`src/rtl/mult_tdm_pkg.sv`:
```
// Shared types for the time-division multiplier scheduler: FSM state
// encoding, default multiplier latency and the in-flight beat tag.
package mult_tdm_pkg;

    typedef enum logic [0:0] {
        IDLE  = 1'b0,
        BURST = 1'b1
    } sched_state_t;

    localparam int MULT_LAT_DEF = 3;

    // Tag id is sized for the largest supported requester count; the top
    // narrows it back to its own ID width.
    localparam int TAG_ID_W = 8;

    typedef struct packed {
        logic                valid;
        logic [TAG_ID_W-1:0] id;
    } tag_t;

    localparam int TAG_BITS = $bits(tag_t);

endpackage

```
`src/rtl/mult_tag_pipe.sv`:
```
// Shift register of beat tags that runs alongside the shared multiplier so
// each product leaves with the ID of the requester that issued it.
module mult_tag_pipe
    import mult_tdm_pkg::*;
#(
    parameter int DEPTH = 4
) (
    input  logic                clk,
    input  logic                rst_n,
    input  logic [TAG_BITS-1:0] tag_i,
    output logic [TAG_BITS-1:0] tag_o,
    output logic                any_valid_o
);

    tag_t stage_q [DEPTH];
    tag_t stage_d [DEPTH];

    // Next-state: shift every stage one step toward the output.
    always_comb begin
        stage_d[0] = tag_t'(tag_i);
        for (int k = 1; k < DEPTH; k++) begin
            stage_d[k] = stage_q[k-1];
        end
    end

    // Stage registers; reset drops every beat still in flight.
    always_ff @(posedge clk) begin
        if (!rst_n) begin
            for (int k = 0; k < DEPTH; k++) begin
                stage_q[k] <= '0;
            end
        end else begin
            for (int k = 0; k < DEPTH; k++) begin
                stage_q[k] <= stage_d[k];
            end
        end
    end

    // Any-valid reduction over all stages for the busy indication.
    always_comb begin
        any_valid_o = 1'b0;
        for (int k = 0; k < DEPTH; k++) begin
            any_valid_o = any_valid_o | stage_q[k].valid;
        end
    end

    assign tag_o = stage_q[DEPTH-1];

endmodule

```
`src/rtl/mult_tdm_sched.sv`:
```
// Round-robin burst scheduler sharing one pipelined signed multiplier
// between NUM_REQ operand streams; products return tagged with their source.
module mult_tdm_sched
    import mult_tdm_pkg::*;
#(
    parameter  int NUM_REQ   = 4,
    parameter  int WIDTH_A   = 8,
    parameter  int WIDTH_B   = 8,
    parameter  int BURST_LEN = 4,
    parameter  int MULT_LAT  = MULT_LAT_DEF,
    localparam int ID_W      = $clog2(NUM_REQ)
) (
    input  logic                         clk,
    input  logic                         rst_n,
    input  logic [NUM_REQ-1:0]           req_valid,
    input  logic [NUM_REQ*WIDTH_A-1:0]   req_a,
    input  logic [NUM_REQ*WIDTH_B-1:0]   req_b,
    output logic [NUM_REQ-1:0]           req_ready,
    output logic [WIDTH_A-1:0]           mult_a,
    output logic [WIDTH_B-1:0]           mult_b,
    input  logic [WIDTH_A+WIDTH_B-1:0]   mult_p,
    output logic                         res_valid,
    output logic [ID_W-1:0]              res_id,
    output logic [WIDTH_A+WIDTH_B-1:0]   res_p,
    output logic                         busy
);

    localparam int P_W   = WIDTH_A + WIDTH_B;
    localparam int CNT_W = $clog2(BURST_LEN + 1);

    sched_state_t       state_q, state_d;
    logic [ID_W-1:0]    owner_q, owner_d;
    logic [ID_W-1:0]    rr_ptr_q, rr_ptr_d;
    logic [CNT_W-1:0]   cnt_q, cnt_d;
    logic [WIDTH_A-1:0] mult_a_q, mult_a_d;
    logic [WIDTH_B-1:0] mult_b_q, mult_b_d;
    logic               res_valid_q;
    logic [ID_W-1:0]    res_id_q;
    logic [P_W-1:0]     res_p_q;

    logic [NUM_REQ-1:0] req_ready_s;
    logic [ID_W-1:0]    pick_id_s;
    logic [ID_W-1:0]    scan_idx_s;
    logic [ID_W-1:0]    next_owner_s;
    tag_t               tag_in_s;
    tag_t               tag_out_s;
    logic [TAG_BITS-1:0] tag_out_vec_s;
    logic               tag_any_s;

    // Round-robin pick: scan downward so the last hit is the first index at or after rr_ptr.
    always_comb begin
        pick_id_s  = '0;
        scan_idx_s = '0;
        for (int k = NUM_REQ - 1; k >= 0; k--) begin
            scan_idx_s = ID_W'((int'(rr_ptr_q) + k) % NUM_REQ);
            if (req_valid[scan_idx_s]) begin
                pick_id_s = scan_idx_s;
            end else begin
                pick_id_s = pick_id_s;
            end
        end
    end

    assign next_owner_s = (owner_q == ID_W'(NUM_REQ - 1)) ? '0 : owner_q + ID_W'(1);

    // FSM next state, ready decode, operand capture and tag push.
    always_comb begin
        state_d     = state_q;
        owner_d     = owner_q;
        rr_ptr_d    = rr_ptr_q;
        cnt_d       = cnt_q;
        mult_a_d    = mult_a_q;
        mult_b_d    = mult_b_q;
        req_ready_s = '0;
        tag_in_s    = '0;
        case (state_q)
            IDLE: begin
                if (|req_valid) begin
                    state_d = BURST;
                    owner_d = pick_id_s;
                    cnt_d   = '0;
                end else begin
                    state_d = IDLE;
                end
            end
            BURST: begin
                req_ready_s[owner_q] = 1'b1;
                if (req_valid[owner_q]) begin
                    mult_a_d       = req_a[owner_q*WIDTH_A +: WIDTH_A];
                    mult_b_d       = req_b[owner_q*WIDTH_B +: WIDTH_B];
                    cnt_d          = cnt_q + CNT_W'(1);
                    tag_in_s.valid = 1'b1;
                    tag_in_s.id    = TAG_ID_W'(owner_q);
                    if (cnt_q == CNT_W'(BURST_LEN - 1)) begin
                        state_d  = IDLE;
                        rr_ptr_d = next_owner_s;
                    end else begin
                        state_d = BURST;
                    end
                end else begin
                    // Owner ran dry: release the multiplier without a beat.
                    state_d  = IDLE;
                    rr_ptr_d = next_owner_s;
                end
            end
            default: begin
                state_d = IDLE;
            end
        endcase
    end

    mult_tag_pipe #(
        .DEPTH (MULT_LAT + 1)
    ) u_tag_pipe (
        .clk         (clk),
        .rst_n       (rst_n),
        .tag_i       (tag_in_s),
        .tag_o       (tag_out_vec_s),
        .any_valid_o (tag_any_s)
    );

    assign tag_out_s = tag_t'(tag_out_vec_s);

    // State, operand and result registers.
    always_ff @(posedge clk) begin
        if (!rst_n) begin
            state_q     <= IDLE;
            owner_q     <= '0;
            rr_ptr_q    <= '0;
            cnt_q       <= '0;
            mult_a_q    <= '0;
            mult_b_q    <= '0;
            res_valid_q <= 1'b0;
            res_id_q    <= '0;
            res_p_q     <= '0;
        end else begin
            state_q     <= state_d;
            owner_q     <= owner_d;
            rr_ptr_q    <= rr_ptr_d;
            cnt_q       <= cnt_d;
            mult_a_q    <= mult_a_d;
            mult_b_q    <= mult_b_d;
            res_valid_q <= tag_out_s.valid;
            res_id_q    <= ID_W'(tag_out_s.id);
            res_p_q     <= mult_p;
        end
    end

    assign req_ready = req_ready_s;
    assign mult_a    = mult_a_q;
    assign mult_b    = mult_b_q;
    assign res_valid = res_valid_q;
    assign res_id    = res_id_q;
    assign res_p     = res_p_q;
    assign busy      = (state_q == BURST) | tag_any_s | res_valid_q;

endmodule

```
`config.mk`:
```
export PLATFORM = asap7
export DESIGN_NAME = mult_tdm_sched
export DESIGN_NICKNAME = d
export VERILOG_FILES = /design/src/rtl/mult_tdm_pkg.sv /design/src/rtl/mult_tag_pipe.sv /design/src/rtl/mult_tdm_sched.sv
export SDC_FILE = /design/constraint.sdc
export NUM_CORES = 1
export LEC_CHECK = 0
export BUFFER_PORTS_ARGS = -buffer_cell BUFx2_ASAP7_75t_R
export CORE_MARGIN = 1
export CORE_UTILIZATION = 40
export CORNER = BC
export DETAILED_ROUTE_END_ITERATION = 16
export PLACE_DENSITY = 0.71
export SYNTH_ARGS = -nofsm -noshare
export SYNTH_HDL_FRONTEND = slang
export SYNTH_HIERARCHICAL = 1
export SYNTH_MINIMUM_KEEP_SIZE = 0
export SYNTH_SLANG_ARGS = --single-unit
```
`constraint.sdc`:
```
# times in ps, capacitances in fF
create_clock -name clk -period 210 [get_ports clk]
set_input_delay 31.5 -clock clk [delete_from_list [all_inputs] [get_ports clk]]
set_output_delay 31.5 -clock clk [all_outputs]
set_load 1 [all_outputs]
```
# After elaboration in Yosys (flattened, before gate mapping)
# Memories as Yosys holds them, arrays and structs flattened.
# Cells that the tools add are included.
# word_totals
out_inout_bits,40
mem_bits_rw,36
reg_bits,43
memories,1
input_bits,86
word_cells,79
# classes
n_lt_le_gt_ge,6
n_mux,35
bitwise,10
n_shift,2
addsub,5
n_reduce_logical,6
eq_ne,5
# memory_table
name,depth,word_bits,rd,rd_ports_with_merged_regs,wr,line,text
u_tag_pipe.stage_q,4,9,4,0,4,mult_tag_pipe.sv:15,tag_t stage_q [DEPTH];
# op_table
op,count
$shiftx A32 B6 Y8,2
$mux W9,6
$lt A2 B3 Y1 const B,5
$mux W2,7
$mux W1,11
$bmux W1 S2,5
$or A1 B1 Y1,9
$reduce_and A2 Y1,4
$mux W3,2
$pmux W3 S2,1
$add A2 B1 Y2 const B,2
$add A2 B2 Y2 const B,2
$mux W4,1
$ne A2 B1 Y1 const B,2
$reduce_or A4 Y1,1
$add A3 B1 Y3 const B,1
$eq A3 B2 Y1 const B,1
$demux W1 S2,1
$eq A2 B2 Y1 const B,1
$ge A2 B1 Y1 const B,1
$ne A2 B2 Y1 const B,1
$pmux W1 S2,1
$logic_and A1 B1 Y1,1
$not A1 Y1,1

# Longest topological paths before layout
# Gate-level depths: netlist (run 1).
# logic_depth
depth_word,7
mapped_depth,7
ltp_nobuf,6

# By module
# The synthesis (run 1) kept the hierarchy.
# by_module_without_submodules
mod,area_each_um2,cells_each,seq_area_each_um2,instances
mult_tdm_sched,39.512,346,12.539,1
mult_tag_pipe,18.167,114,10.498,1

# Least setup slack after synthesis (run 1)
# OpenSTA, ideal clock, no wires.
# synth_timing
path_type,reg2reg
from,register owner_q[0]
to,memory u_tag_pipe/stage_q[0][0] (netlist name)
setup_ps,14.9
n_path_buf,1
setup_slack_ps,33.9
synth_period_minus_slack_ps,176.1
arrival_ps,161.3
t_required_ps,195.1
stages_incl_launch_ff,8
path_cell_list,DFFHQNx1 > BUFx6f > AND2x2 > AOI211x1 > OR3x2 > INVx2 > AND2x2 > AND2x4
# synth_rtl
item,line,text
"start, declared",mult_tdm_sched.sv:32,"logic [ID_W-1:0] owner_q, owner_d;"
"start signal, assigned",mult_tdm_sched.sv:138,owner_q <= owner_d;
"end, declared",mult_tag_pipe.sv:15,

# Worst setup path in the final report (run 1)
# layout_timing
from,register state_q
to,output port req_ready[2]
# layout_between
elab_chain_len,1
# layout_lines
item,line,text
"start, declared",mult_tdm_sched.sv:31,"sched_state_t state_q, state_d;"
"start signal, assigned",mult_tdm_sched.sv:137,state_q <= state_d;
$mux W4,mult_tdm_sched.sv:76,case (state_q)
"end, declared",mult_tdm_sched.sv:18,"output logic [NUM_REQ-1:0] req_ready,"
# No other way between the ends.

==> impl_metrics.yaml, run 1 <==
run_status:
  outcome: "complete, no violations"
timing:
  hold_violations: 0
  fin_skew_ps: 2.901
  final.setup.tns_ps: 0
  post-route-min-period_ps: 203.6
  tightest_slew_ps: 51.04
  final_max_slew_viol_count: 0
  finalSetupViolCount: 0
  period_share_pct: 96.95
  relSlewSlack_pct: 84.05
  rsz0062_at_grt: "no"
  timing.fmax_ghz: 4.912
hold_path:
  worstHoldPathType: "in -> reg"
  hold_depth: 3
power_and_ir_drop:
  power.share.sequential_pct: 40.7
  comb_power_share_pct: 35.3
  switching_share_pct: 29.91
  p_leak_uw: 0.03699
  p_int_uw: 772.7
  clkPwrFrac_pct: 23.9
  p_sw_uw: 329.8
  irDropWorstVdd_mv: 9.396
  powerDensity_mw_per_mm2: 18650
finish:
  drive_gt1_share_pct: 53.07
  nets: 607
  fin_util_pct: 52.51
  final_cells: 600
  syn_to_final_growth_pct: 27.68
  n_antenna_cell: 0
place:
  dp_cells: 570
  port_buffers: 125
  finalWeightedCongestion: 0.5368
  hpwl_um: 769.2
job:
  maxCapViolations: 0
floorplan:
  die_w_um: 12.76
  fp.dieH_um: 12.76
  initial_core_util_pct: 41.13
  ioPinCount: 126
  die_area_um2: 162.8
  rows: 39
  fp.coreArea_um2: 112.6
clocking:
  htree_levels: 2
  cts_tree: "built"
  clk_pin_slew_ps: 23
  cts-root-buf: "BUFx4"
  clock_tree.buffer_depth: 2
  clkLatencyLatePin_ps: 44
  clock_sinks: 55
  cts_buffers: 5
worst_setup_path:
  crit_family: "buffers and inverters"
  worst-path-stages: 5
  endpoint_kind: "primary output"
  reg2reg_to: "mult_b[1]"
  worstSetupPathType: "reg -> out"
  worstPathArrival_ps: 172
  startpoint_type: "register"
  r2r_setup_slack_ps: 14
  cp_cell_sequence: "BUFx3, NOR2x1, BUFx4f, AND2x4, BUFx2"
  startpoint: "state_q"
  critPathSlowestCell: "DFFHQNx1"
  worstReg2RegStart: "owner_q[0]"
  reg2reg_depth: 6
  required_ps: 179
  crit_fanout: 18
  path_buf_inv: 3
  crit_end: "req_ready[2]"
  cpPeakStageDelay_ps: 47
logic_synthesis:
  mappedNetlistArea_um2: 46.31
  postSynthCellCount: 388
  avgSynthCellArea_um2: 0.1193
  yosys_warnings: 33
routing:
  drc: 0
  routed_wirelength_um: 1008
  first_iter_violations: 104
  first_pass_iters: 4
  vias_per_cell: 6.185
  vias: 3711
  antenna_left: 0
  wl_per_cell_um: 1.680
global_route:
  grt_pass1_vias: 3501
  grt_pass1_wl_um: 1591
  grt_max_degree: 35
  grt_overflow: 0
  grtUsageTotal_pct: 7.374
stage by stage:
stage | area, um^2 | setup WS, ps | total power (uW) | hold WS, ps
after global placement | 55.75 | 20.95 | 829.9 | 40.18
after CTS | 58.74 | 0.3973 | 1103 | 7.452
after detailed placement | 55.75 | 17.69 | 833.2 | 40.40
after floorplan | 46.26 | 33.87 | 750.9 | 33.65
final | 59.12 | 6.397 | 1102 | 8.152
after global routing | 59.12 | 3.255 | 1138 | 6.432
worst reg2reg max path: stages, from the launching register on:
cell,delay (ps)
DFFHQNx2,52
BUFx3,23
INVx3,13
AOI211x1,23
OR3x2,33
BUFx3,22
OA211x2,30
power by group through the flow:
stage,Clock [uW],Combinational (uW),Sequential (uW)
floorplan,0,291,459
global placement,0,362,467
detailed placement,0,365,468
CTS,268,383,452
global route,278,408,451
finish,264,390,449
routing by layer:
| layer | track usage (%) | up-vias | share of wire [%] | wire length (um) |
|---|---|---|---|---|
| M2 | 16.08 | 1877 | 36 | 364 |
| M6 | 0 | 0 | 0 | 0 |
| M4 | 3.182 | 58 | 12 | 121 |
| M5 | 2.107 | 0 | 4.6 | 46 |
| M1 | - | 1522 | - | - |
| M3 | 14.70 | 254 | 47 | 476 |
| M7 | 0 | - | 0 | 0 |
placed cells by master, fill, tap and decap left out, types with 5 or more instances in the layout:
master    count
NOR2x1       22
AND3x1        6
INVx1        90
BUFx3        12
BUFx4         5
DFFHQNx1     53
AND2x4       11
AO221x1      18
OA211x2      50
NAND2x1      35
AND2x2       31
BUFx2       141
worst min path at each step:
stage,from,endpoint,slack [ps]
after global routing,rst_n,u_tag_pipe/stage_q[0][0],6
after floorplan,mult_p[0],res_p[0],34
after detailed placement,u_tag_pipe/stage_q[0][27],res_id[0],40
final,mult_p[8],res_p[8],8
after global placement,u_tag_pipe/stage_q[0][27],res_id[0],40
after CTS,mult_p[6],res_p[6],7
area by class of cell:
class	count	area [um^2]
tap	78	2.274
multi-input combinational	209	23.04
timing repair buffer	156	12.20
fill	570	53.46
sequential	55	16.07
inverter	94	4.199
clock inverter	2	0.3937
clock buffer	6	0.9477
flip-flops by register name, summed over array words and instances (netlist names):
register	cells
res_p	16
u_tag_pipe/stage_q	12
mult_a	8
mult_b	8
cnt_q	3
owner_q	2
res_id	2
rr_ptr_q	2
res_valid	1
state_q	1
repair_timing:
item,CTS,global route
endpoints found under the hold margin,16,0
gates resized for setup,2,1
endpoints found under the setup margin,2,3
cloned,1,0
setup buffers,1,4
hold buffers,16,0
pin swaps,1,0
No activity file was read; power rests on OpenSTA's default activity.
==> run 2, diff against run 1 <==
--- a/config.mk
+++ b/config.mk
@@ -10,9 +10,7 @@
 export CORE_UTILIZATION = 40
 export CORNER = BC
 export DETAILED_ROUTE_END_ITERATION = 16
-export PLACE_DENSITY = 0.71
+export PLACE_DENSITY = 0.74
 export SYNTH_ARGS = -nofsm -noshare
 export SYNTH_HDL_FRONTEND = slang
-export SYNTH_HIERARCHICAL = 1
-export SYNTH_MINIMUM_KEEP_SIZE = 0
 export SYNTH_SLANG_ARGS = --single-unit
==> impl_metrics.yaml, run 2 <==
floorplan:
  die_area_um2: 146.1
  rows: 37
  ioPinCount: 126
  initial_core_util_pct: 40.58
  die_w_um: 12.09
  fp.dieH_um: 12.09
  fp.coreArea_um2: 100.3
routing:
  first_iter_violations: 37
  vias_per_cell: 5.590
  drc: 0
  vias: 3203
  routed_wirelength_um: 822
  wl_per_cell_um: 1.435
  antenna_left: 0
  first_pass_iters: 3
global_route:
  grt_pass1_wl_um: 1371
  grt_max_degree: 33
  grt_pass1_vias: 3261
  grt_overflow: 0
  grtUsageTotal_pct: 6.951
clocking:
  htree_levels: 2
  cts_tree: "built"
  clock_tree.buffer_depth: 2
  cts_buffers: 5
  clkLatencyLatePin_ps: 45
  clock_sinks: 55
  cts-root-buf: "BUFx2"
  clk_pin_slew_ps: 38
place:
  hpwl_um: 657.6
  finalWeightedCongestion: 0.5383
  post_dp_cell_area_um2: 51.15
  port_buffers: 125
  dp_cells: 546
  place_ws_ps: 8.608
logic_synthesis:
  synth_cell_types: 26
  postSynthCellCount: 358
  avgSynthCellArea_um2: 0.1137
  synth_top_area_share_pct: 39.38
  synth_ff_type: "DFFHQNx1"
  synth_area_leaders: "DFFHQNx1 39%, OA211x2 10%, AO21x1 8.8%"
  yosysSeqAreaShare_pct: 39.38
  ys_ff_latch: 55
  yosys_warnings: 1
  mappedNetlistArea_um2: 40.72
  synthTopCellsByCount: "81 x INVx1, 55 x DFFHQNx1, 41 x AO21x1"
  synth_nets: 444
  synth_top_area_cell: "DFFHQNx1"
  async_reset_ff_share_pct: 0
  yosysMostFrequentCell: "INVx1"
timing:
  final_max_slew_viol_count: 0
  hold_violations: 0
  relSlewSlack_pct: 76.36
  final.setup.tns_ps: 0
  fin_skew_ps: 5.222
  finalSetupViolCount: 0
  timing.fmax_ghz: 4.963
  rsz0062_at_grt: "no"
  tightest_slew_ps: 75.64
  period_share_pct: 95.94
  post-route-min-period_ps: 201.5
  fin_ws_ps: 8.527
power_and_ir_drop:
  powerDensity_mw_per_mm2: 19440
  p_leak_uw: 0.03377
  irDropWorstVdd_mv: 8.376
finish:
  syn_to_final_growth_pct: 32.55
  final_cell_mix: "146 x BUFx2, 81 x INVx1, 54 x DFFHQNx1"
  final_cells: 573
  largest_reg_flops: 16
  fin_util_pct: 53.79
  nets: 584
  final_common_cell: "BUFx2"
  drive_gt1_share_pct: 52.71
  fin_area_um2: 53.98
  n_antenna_cell: 0
worst_setup_path:
  startpoint_type: "register"
  crit_fanout: 6
  worstPathArrival_ps: 170
  worstSetupPathType: "reg -> out"
  required_ps: 179
  endpoint_kind: "primary output"
job:
  maxCapViolations: 0
run_status:
  outcome: "complete, no violations"
hold_path:
  worstHoldPathType: "in -> reg"
run 2: metal layers:
| metal | vias up | global-route usage, % | wire, um |
|---|---|---|---|
| M1 | 1402 | - | - |
| M3 | 189 | 12.84 | 349 |
| M6 | 0 | 0 | 0 |
| M2 | 1561 | 13.76 | 297 |
| M4 | 51 | 5.566 | 130 |
| M5 | 0 | 2.292 | 45 |
| M7 | - | 0 | 0 |
run 2: worst paths after layout:
check	depth (start not counted)	from	slack, ps	to
worst max-delay path	5	state_q	9	busy
worst min-delay path	3	mult_p[9]	7	res_p[9]
worst max register to register	7	owner_q[0]	14	mult_a[6]
worst min register to register	1	u_tag_pipe.stage_q[1][0]	34	u_tag_pipe.stage_q[2][0]
run 2: where the power goes:
part / internal (uW) / total [uW] / switching (uW)
logic: 188 / 330 / 143
registers: 433 / 446 / 13.2
clock network: 136 / 273 / 137
total: 756 / 1050 / 293
run 2: critical path, cell delays in order (launching register included):
cell and delay [ps]:
DFFHQNx1 46, BUFx3 20, AND4x1 23, AND3x1 18, INVx1 6, BUFx2 13
run 2: stage by stage:
step / hold WS (ps) / power, uW
final: 7.293 / 1049
after global routing: 4.242 / 1081
after CTS: 6.109 / 1055
after detailed placement: 33.01 / 780.9
after global placement: 32.92 / 779.0
after floorplan: 32.83 / 703.7
run 2: final cells by class:
type                    instances  area (um^2)
clock buffers                   7        1.035
clock inverters                 1       0.3499
fillers                       516        46.36
inverters                      81        3.543
multi-input cells             199        19.19
flip-flops and latches         55        16.05
well taps                      74        2.158
repair buffers                156        11.65
run 2: cell families (layout without fill, tap and decap cells):
family          count (synthesis)  count (layout)  share of synthesized area (%)
buf+inv                       104             245                          13.50
xor+xnor                        1               1                         0.3938
flops                          55              55                          39.38
compound gates                 87              87                          22.56
simple gates                  111             111                          24.17
run 2: what timing repair did:
action / in CTS / in global routing
setup endpoints to repair: 2 / 0
setup buffers: 3 / 0
hold buffers: 16 / 0
endpoints found under the hold margin: 16 / 0
gates resized for setup: 1 / 0
==> run 3, diff against run 2 <==
--- a/config.mk
+++ b/config.mk
@@ -5,12 +5,12 @@
 export SDC_FILE = /design/constraint.sdc
 export NUM_CORES = 1
 export LEC_CHECK = 0
-export BUFFER_PORTS_ARGS = -buffer_cell BUFx2_ASAP7_75t_R
 export CORE_MARGIN = 1
 export CORE_UTILIZATION = 40
 export CORNER = BC
 export DETAILED_ROUTE_END_ITERATION = 16
-export PLACE_DENSITY = 0.74
+export DONT_BUFFER_PORTS = 1
+export PLACE_DENSITY = 0.63
 export SYNTH_ARGS = -nofsm -noshare
 export SYNTH_HDL_FRONTEND = slang
 export SYNTH_SLANG_ARGS = --single-unit
==> impl_metrics.yaml, run 3 (same netlist as run 2, synthesis figures left out) <==
run_status:
  outcome: "complete, no violations"
routing:
  vias_per_cell: 5.905
  wl_per_cell_um: 1.690
  first_iter_violations: 73
  routed_wirelength_um: 784
  antenna_left: 0
  drc: 0
  vias: 2740
  first_pass_iters: 4
clocking:
  clock_sinks: 55
  cts_tree: "built"
  cts_buffers: 5
  htree_levels: 2
  clk_pin_slew_ps: 39
  cts-root-buf: "BUFx2"
  clock_tree.buffer_depth: 2
  clkLatencyLatePin_ps: 45
power_and_ir_drop:
  powerDensity_mw_per_mm2: 20870
  p_int_uw: 683.0
  irDropWorstVdd_mv: 6.056
  p_leak_uw: 0.02854
  p_sw_uw: 270.7
  comb_power_share_pct: 28.6
  switching_share_pct: 28.39
  p_total_uw: 953.8
  power.share.sequential_pct: 46.9
  clkPwrFrac_pct: 24.5
timing:
  tightest_slew_ps: 90.17
  timing.fmax_ghz: 5.013
  fin_skew_ps: 4.996
  rsz0062_at_grt: "no"
  final.setup.tns_ps: 0
  final_max_slew_viol_count: 0
  post-route-min-period_ps: 199.5
  period_share_pct: 94.99
  timing.hold.ws_ps: 3.506
  finalSetupViolCount: 0
  relSlewSlack_pct: 71.82
  hold_violations: 0
global_route:
  grt_overflow: 0
  grt_max_degree: 53
  grt_pass1_vias: 2809
  grtUsageTotal_pct: 6.621
  grt_pass1_wl_um: 1255
worst_setup_path:
  path_buf_inv: 2
  required_ps: 179
  cpPeakStageDelay_ps: 52
  startpoint_type: "register"
  cp_cell_sequence: "BUFx3, AND4x1, AND3x1, INVx1"
  critPathSlowestCell: "DFFHQNx1"
  worstSetupPathType: "reg -> out"
  endpoint_kind: "primary output"
  crit_fanout: 6
  worstPathArrival_ps: 168
  crit_family: "flip-flops"
floorplan:
  fp.dieH_um: 12.09
  fp.coreArea_um2: 100.3
  die_w_um: 12.09
  initial_core_util_pct: 40.58
  ioPinCount: 126
  die_area_um2: 146.1
  rows: 37
finish:
  fin_area_um2: 45.69
  final_common_cell: "INVx1"
  largest_reg_flops: 16
  syn_to_final_growth_pct: 12.21
  n_antenna_cell: 0
  fin_util_pct: 45.54
  drive_gt1_share_pct: 39.74
  final_cell_mix: "81 x INVx1, 53 x DFFHQNx1, 41 x AO21x1, 41 x BUFx2, 39 x AND2x2"
  nets: 475
place:
  post_dp_cell_area_um2: 41.74
  hpwl_um: 580.7
  port_buffers: 0
  finalWeightedCongestion: 0.5394
job:
  maxCapViolations: 0
hold_path:
  worstHoldPathType: "in -> reg"
[run 3: cell types whose count changed in the layout (fill, tap and decap cells not counted), sizes merged]
cell and change:
BUF -110, CKINVDC -1, INV +2
[run 3: per-layer routing]
| metal | global-route usage, % | wire [um] |
|---|---|---|
| M2 | 13.12 | 284 |
| M3 | 11.97 | 335 |
| M4 | 4.918 | 115 |
| M5 | 2.907 | 49 |
| M6 | 0 | 0 |
| M7 | 0 | 0 |
[run 3: power by group through the flow]
| stage | Clock, uW | Combinational [uW] | Sequential [uW] |
|---|---|---|---|
| 2_1_floorplan | 0 | 246 | 458 |
| 3_3_place_gp | 0 | 248 | 463 |
| 3_5_place_dp | 0 | 248 | 463 |
| 4_1_cts | 238 | 267 | 449 |
| 5_1_grt | 250 | 288 | 449 |
| 6_report | 234 | 273 | 447 |
[run 3: metrics by stage]
step / setup WS [ps] / cells
floorplan: 23.63 / 358
global placement: 13.99 / 417
detailed placement: 9.786 / 417
CTS: 2.402 / 460
global route: 1.672 / 464
finish: 10.52 / 464
[run 3: final cells by class]
class | count | area, um^2
fillers | 509 | 54.65
flip-flops and latches | 55 | 16.07
clock buffers | 6 | 0.8019
clock inverters | 2 | 0.1458
well taps | 74 | 2.158
repair buffers | 47 | 3.791
inverters | 81 | 3.543
multi-input cells | 199 | 19.19
[run 3: worst paths after layout]
path	startpoint	end	slack, ps	cells past startpoint
hold / removal	req_valid[1]	owner_q[0]	4	2
setup reg to reg	owner_q[0]	mult_a[0]	11	6
hold reg to reg	u_tag_pipe.stage_q[0][1]	u_tag_pipe.stage_q[1][1]	31	1
setup / recovery	state_q	busy	11	4
[run 3: repair_timing]
item / in CTS / in global routing
cloned: 0 / 0
gates resized for setup: 2 / 1
pin swaps: 0 / 0
hold endpoints to repair: 28 / 1
setup buffers: 0 / 3
hold buffers: 35 / 1
setup endpoints to repair: 1 / 3
